[src/rtl/ram_nb_8w_pkg.sv]
// ram_nb_8w_pkg: shared geometry and address decode for the 8-word RAM
package ram_nb_8w_pkg;

    localparam int unsigned NWORDS = 8;
    localparam int unsigned AW     = 3;

    // One-hot write select for the addressed word
    function automatic logic [NWORDS-1:0] dec_sel(input logic [AW-1:0] a);
        dec_sel    = '0;
        dec_sel[a] = 1'b1;
    endfunction

endpackage

[src/rtl/ram_byte_8w.sv]
// ram_byte_8w: one 8-bit by 8-word slice with active-low write and output enables
module ram_byte_8w
    import ram_nb_8w_pkg::*;
(
    input  logic          clk,
    input  logic          rst_n,
    input  logic [AW-1:0] A,
    input  logic [7:0]    DIN,
    input  logic          WR,
    input  logic          OE,
    output logic [7:0]    DOUT
);

    logic [NWORDS-1:0][7:0] mem_q;
    logic [NWORDS-1:0][7:0] mem_d;
    logic [NWORDS-1:0]      sel;

    // Next array state: only the addressed word takes DIN when WR is low
    always_comb begin
        sel = dec_sel(A);
        for (int k = 0; k < NWORDS; k++)
            mem_d[k] = (!WR && sel[k]) ? DIN : mem_q[k];
    end

    // Array storage; reset clears every word without waiting for a clock
    always_ff @(posedge clk or negedge rst_n) begin
        if (!rst_n) mem_q <= '0;
        else        mem_q <= mem_d;
    end

    assign DOUT = OE ? 8'h00 : mem_q[A];

endmodule

[src/rtl/ram_nb_8w.sv]
// ram_nb_8w: 8-word by NBYTES-byte RAM built from per-byte slices
module ram_nb_8w
    import ram_nb_8w_pkg::*;
#(
    parameter int unsigned NBYTES = 32
) (
    input  logic                clk,
    input  logic                rst_n,
    input  logic [AW-1:0]       A,
    input  logic [8*NBYTES-1:0] DIN,
    input  logic                WR,
    input  logic                OE,
    output logic [8*NBYTES-1:0] DOUT
);

    for (genvar i = 0; i < NBYTES; i++) begin : g_byte
        ram_byte_8w u_slice (
            .clk  (clk),
            .rst_n(rst_n),
            .A    (A),
            .DIN  (DIN[8*i +: 8]),
            .WR   (WR),
            .OE   (OE),
            .DOUT (DOUT[8*i +: 8])
        );
    end

endmodule

[config.mk]
export PLATFORM = ihp-sg13g2
export DESIGN_NAME = ram_nb_8w
export DESIGN_NICKNAME = d
export VERILOG_FILES = /design/src/rtl/ram_nb_8w_pkg.sv /design/src/rtl/ram_byte_8w.sv /design/src/rtl/ram_nb_8w.sv
export SDC_FILE = /design/constraint.sdc
export NUM_CORES = 2
export LEC_CHECK = 0
export BUFFER_PORTS_ARGS = -buffer_cell sg13g2_buf_2
export CORE_MARGIN = 35
export CORE_UTILIZATION = 40
export DETAILED_ROUTE_END_ITERATION = 8
export GPL_TIMING_DRIVEN = 0
export RECOVER_POWER = 50
export SLEW_MARGIN = 20
export SYNTH_ARGS = -nofsm -noshare
export SYNTH_HDL_FRONTEND = slang
export SYNTH_SLANG_ARGS = --single-unit
[constraint.sdc]
create_clock -name clk -period 1.05 [get_ports clk]
set_input_delay 0.1575 -clock clk [delete_from_list [all_inputs] [get_ports clk]]
set_output_delay 0.1575 -clock clk [all_outputs]
set_load 0.01 [all_outputs]
### Word-level counts from Yosys, hierarchy flattened

Index checks and enable logic that the tools add are counted.
W data, S select, Z words.

| word-level totals | value |
|---|---|
| register bits | 2048 |
| output and inout bits | 256 |
| bits of input ports | 263 |

| cells by class | value |
|---|---|
| muxes and demuxes | 98 |
| reductions and logical operators | 10 |
| order comparisons | 2 |

Operators with widths:

| cell | number |
|---|---|
| $bmux W8 S3 | 32 |
| $mux W8 | 64 |
| $logic_and A1 B1 Y1 | 9 |
| $lt A3 B4 Y1 const B | 1 |
| $demux W1 S3 | 1 |
| $ge A3 B1 Y1 const B | 1 |
| $logic_not A1 Y1 | 1 |
| $mux W1 | 1 |

### Depth between registers and ports, before layout

| depth | value |
|---|---|
| depth in word-level cells | 5 |
| depth in mapped cells | 9 |
| mapped depth without buffers | 4 |

### Modules after synthesis

Synthesis repeated with hierarchy kept, for this count alone.

| second synthesis, totals | value |
|---|---|
| cells, all modules | 6784 |
| area, all modules | 174932.4 sq um |

Modules (own cells, without submodules):

| module | area each (sq um) | times used | cells an instance |
|---|---|---|---|
| ram_byte_8w | 5466.6 | 32 | 212 |

### Worst setup path before layout

Ideal clock, no wire load.

| timing path | value |
|---|---|
| kind | input to output |
| start point | input A[1] |
| end point | output DOUT[232] |
| cell stages on the path | 9 |
| path slack | -0.031 ns |
| buffers on the path | 5 |
| arrival time | 0.924 ns |
| cells stage by stage | buf_16 > and2_1 > buf_8 > buf_16 > buf_16 > buf_16 > a221oi_1 > a21o_1 > a21oi_1 |

| on the way | value |
|---|---|
| cells in the longest elaborated chain, start to end | 3 |

Ends and longest elaborated chain:

| item | line | source |
|---|---|---|
| from (decl) | ram_nb_8w.sv:9 | `input logic [AW-1:0] A,` |
| $bmux W8 S3 | ram_byte_8w.sv:31 | `assign DOUT = OE ? 8'h00 : mem_q[A];` |
| $mux W8 (not written as such) | ram_byte_8w.sv:31 |  |
| $mux W8 | ram_byte_8w.sv:31 |  |
| to (decl) | ram_nb_8w.sv:13 | `output logic [8*NBYTES-1:0] DOUT` |

Every way passes these cells. The select of a mux whose other input is x is not followed.

### Worst setup path after layout

| timing path | value |
|---|---|
| start point | input WR |
| end point | register g_byte[31].u_slice.mem_q[31] (netlist bit) |

| on the way | value |
|---|---|
| cells in the longest elaborated chain, start to end | 2 |

Ends and longest elaborated chain:

| item | line | source |
|---|---|---|
| from (decl) | ram_nb_8w.sv:11 | `input logic WR,` |
| $logic_not A1 Y1 | ram_byte_8w.sv:22 | `mem_d[k] = (!WR && sel[k]) ? DIN : mem_q[k];` |
| $logic_and A1 B1 Y1 | ram_byte_8w.sv:22 |  |
| to (signal assigned) | ram_byte_8w.sv:28 | `else mem_q <= mem_d;` |
| to (decl) | ram_byte_8w.sv:14 | `logic [NWORDS-1:0][7:0] mem_q;` |

Every way passes these cells.
A chain may end at the register's enable or synchronous reset.

==> qor_table.md <==
| Result | Reported | Unit |
|:---|:---|:---|
| Final core utilization | 0.495 | - |
| Max FFs per register | 2048 | - |
| Largest registers | g_byte.u_slice.mem_q: 2048 flops | - |
| Total power after layout | 234 | mW |
| Detailed-routed wire length on Metal3 | 262000 | µm |
| Metal2 wire length | 252000 | µm |
| Total wirelength of the detailed-routed design | 533000 | µm |
| Count of mapped cells out of synthesis | 6420 | - |
| Maximum clock path buffer count | 4 | - |
| Number of well taps | 0 | - |
| Final Instance Area | 0.213 | mm² |
| Commonest register cell after synthesis | dfrbpq_1 | - |
| Drt drc | 0 | - |
| Wire length of the first global-routing pass | 703000 | µm |
| CTS tree | built | - |
| Sw Share | 0.184 | - |
| Proportion of layout cells with a drive suffix above 1 | 0.248 | - |
| Num ports | 519 | - |
| Flip-flop and latch count after synthesis | 2048 | - |
| Metal4 Routed Length | 16300 | µm |
| Ranking of synthesized cells by instance count | mux2_1 (2308), dfrbpq_1 (2048), buf_8 (292) | - |
| Hold Crit Depth | 1 | - |
| Maximum vdd ir drop | 25.1 | mV |
| Top-area cell type share of the netlist area | 0.576 | - |
| Number of hold violations in the final report | 0 | - |
| Net count of the mapped netlist | 6683 | - |
| Number of design-rule violations left by the first detailed-router iteration | 4667 | - |
| Number of pins exceeding their max-slew limit in the final report | 0 | - |
| Violated checks | fanout limit, setup timing | - |
| Std-Cell Rows | 173 | - |
| Count of placed standard cells including taps | 7475 | - |
| Non-Filler Instances | 8434 | - |
| Kind of capture point of the worst setup path | flop | - |
| Initial Util | 0.404 | - |
| Pin count of the biggest net entering global routing | 17 | - |
| Final-stage net count | 8692 | - |
| CTS H-tree lvls | 6 | - |
| Placed Area | 0.183 | mm² |
| Cell Int Power | 191 | mW |
| Total Die Area | 0.533 | mm² |
| Final ANT Viol Nets | 0 | - |
| Count of synthesis-stage warnings from yosys | 1 | - |
| Fraction of the yosys area taken by sequential cells | 0.576 | - |
| Gr usage total | 0.123 | - |
| Final setup violation count | 3922 | - |
| Most numerous cell in the Yosys netlist | mux2_1 | - |
| Portion of total power attributed to the clock network | 0.305 | - |
| Die height | 730 | µm |
| Critical path data required time | 1.40 | ns |
| Dominant cell type by area after synthesis | dfrbpq_1 | - |
| Data arrival at the endpoint of the critical path | 2.07 | ns |
| Number of buffers created by CTS | 337 | - |
| Share of the clock period used by the worst path after layout | 1.64 | - |
| Minimum setup slack in the final design | -0.677 | ns |
| Switching power of the nets | 43.2 | mW |
| Result of the run | finished with violations | - |
| Vias after detailed routing | 64500 | - |
| Worst hold slack | 0.314 | ns |
| Wire length per cell after detailed routing | 63.2 | µm |
| Synth area leaders | dfrbpq_1 (58%), mux2_1 (24%), mux4_1 (5.5%) | - |
| Count of buffers inserted at the top-level ports | 258 | - |
| Multi-input gate area in the final layout | 0.0641 | mm² |
| Upper clock frequency limit | 579 | MHz |
| Sequential cell fraction of total power | 0.567 | - |
| Count of filler cells inserted in the layout | 22100 | - |
| Total area of sequential cells | 0.101 | mm² |
| Combinational power share | 0.127 | - |
| Syn_area_per_cell | 27.1 | µm² |
| Pre-antenna DRT Iters | 5 | - |
| CTS sink cnt | 2048 | - |
| Slew of the pin with the lowest slew margin | 0.489 | ns |
| Top reg by flops | g_byte.u_slice.mem_q | - |
| Setup Total Neg Slack | -1250.35 | ns |
| Clock insertion delay at the later pin of the skew report | 0.48 | ns |
| Initial antenna violation count | 69 | - |
| Total standard cell area after synthesis | 0.174 | mm² |
| Placement-stage worst setup slack | -1.70 | ns |
| Maxcap violations | 0 | - |
| Leak Pwr | 15800 | nW |
| Worst min-delay path class | flop to flop | - |
| Depth of the most critical reg-to-reg path | 3 | - |
| Remaining Overflow, GRT | 0 | - |
| Post-route minimum period | 1.73 | ns |
| Via count of the first global-routing pass | 67500 | - |
| Max-fanout violation count | 3 | - |
| Max Fanout on Critical Path | 8 | - |
| CTS clk-pin slew, worst paths | 0.02 | ns |
| Floorplan die width | 730 | µm |
| Final HPWL from detailed placement | 414000 | µm |
| Area growth syn-to-layout | 22.5 | % |
| PD cells | 1100 | mW/mm² |
| Library cells used by synthesis | 21 | - |
| Via density per instance | 7.65 | - |
| Worst clock skew | 0 | ns |
| RSZ-0062 raised after global routing | true | - |
| Root cell of the clock tree | buf_16 | - |
| Final weighted congestion in routability-driven placement | 0.526 | - |
| Total core area | 0.431 | mm² |
| Tightest slew margin relative to the limit | 0.805 | - |
| Setup Crit Path Kind | input pin to flop | - |
| Critical Path Start Type | input pin | - |
layout make-up:
cell class | instances | share of cell area
plain buffers | 759 | 0.0534
flip-flops and latches | 2048 | 0.472
inverters | 2 | 0.000119
multi-input cells | 3602 | 0.300
repair buffers | 1679 | 0.102
diodes | 7 | 0.000179
clock buffers | 337 | 0.0716
power groups by stage:
stage	sequential (mW)	clock [mW]	combinational [mW]
finish	133	71.6	29.8
global route	134	73.8	31.6
CTS	132	70.9	27.9
detailed placement	133	0	25.4
global placement	136	0	23.2
floorplan	131	0	17.6
kinds of logic (layout without fill, tap and decap cells):
kind of cell	count (synthesis)	count (layout)	synth area share
compound gates	776	776	0.0499
buf+inv	770	2777	0.0656
mux	2560	2560	0.296
simple gates	266	266	0.0128
other cells	0	7	0
flops	2048	2048	0.576
worst max-delay path, stage by stage:
cell      delay [ns]
buf_1           0.15
nand2b_1        0.19
buf_1           0.10
nor3_1          0.08
buf_1           0.20
buf_2           0.36
buf_1           0.24
buf_1           0.34
mux2_1          0.24
cell usage in the layout (no fill, tap or decap), types with 162 or more instances in the layout:
master and instances:
buf_4 162, a22oi_1 260, a21oi_2 253, buf_8 284, dfrbpq_2 232, mux4_1 252, buf_16 505, dlygate4sd3_1 256
dfrbpq_1 1816, buf_2 557, mux2_1 2308, buf_1 1011
layer usage:
layer	share of wire	GRT usage
Metal2	0.47	0.268
Metal3	0.49	0.222
Metal4	0.031	0.00355
Metal5	0.0056	0.00171
what timing repair did:
| item | CTS | global route |
|---|---|---|
| hold buffers | 256 | 0 |
| endpoints found under the hold margin | 2048 | 0 |
| resized for setup | 801 | 882 |
| endpoints found under the setup margin | 2540 | 2368 |
| setup buffers | 137 | 233 |
| gates cloned | 0 | 0 |
| pin swaps | 124 | 288 |
final timing paths:
| check | slack, ns | endpoint | startpoint |
|---|---|---|---|
| worst max register to register | 0.50 | g_byte[9].u_slice.mem_q[5] | g_byte[9].u_slice.mem_q[5] |
| worst max-delay path | -0.68 | g_byte[31].u_slice.mem_q[31] | WR |
| worst min register to register | 0.31 | g_byte[6].u_slice.mem_q[18] | g_byte[6].u_slice.mem_q[18] |
| min in group asynchronous | 0.53 | g_byte[28].u_slice.mem_q[61] | rst_n |
| max in group asynchronous | -0.63 | g_byte[7].u_slice.mem_q[38] | rst_n |
| worst min-delay path | 0.31 | g_byte[6].u_slice.mem_q[18] | g_byte[6].u_slice.mem_q[18] |
Power figures use the tool's default switching activity.
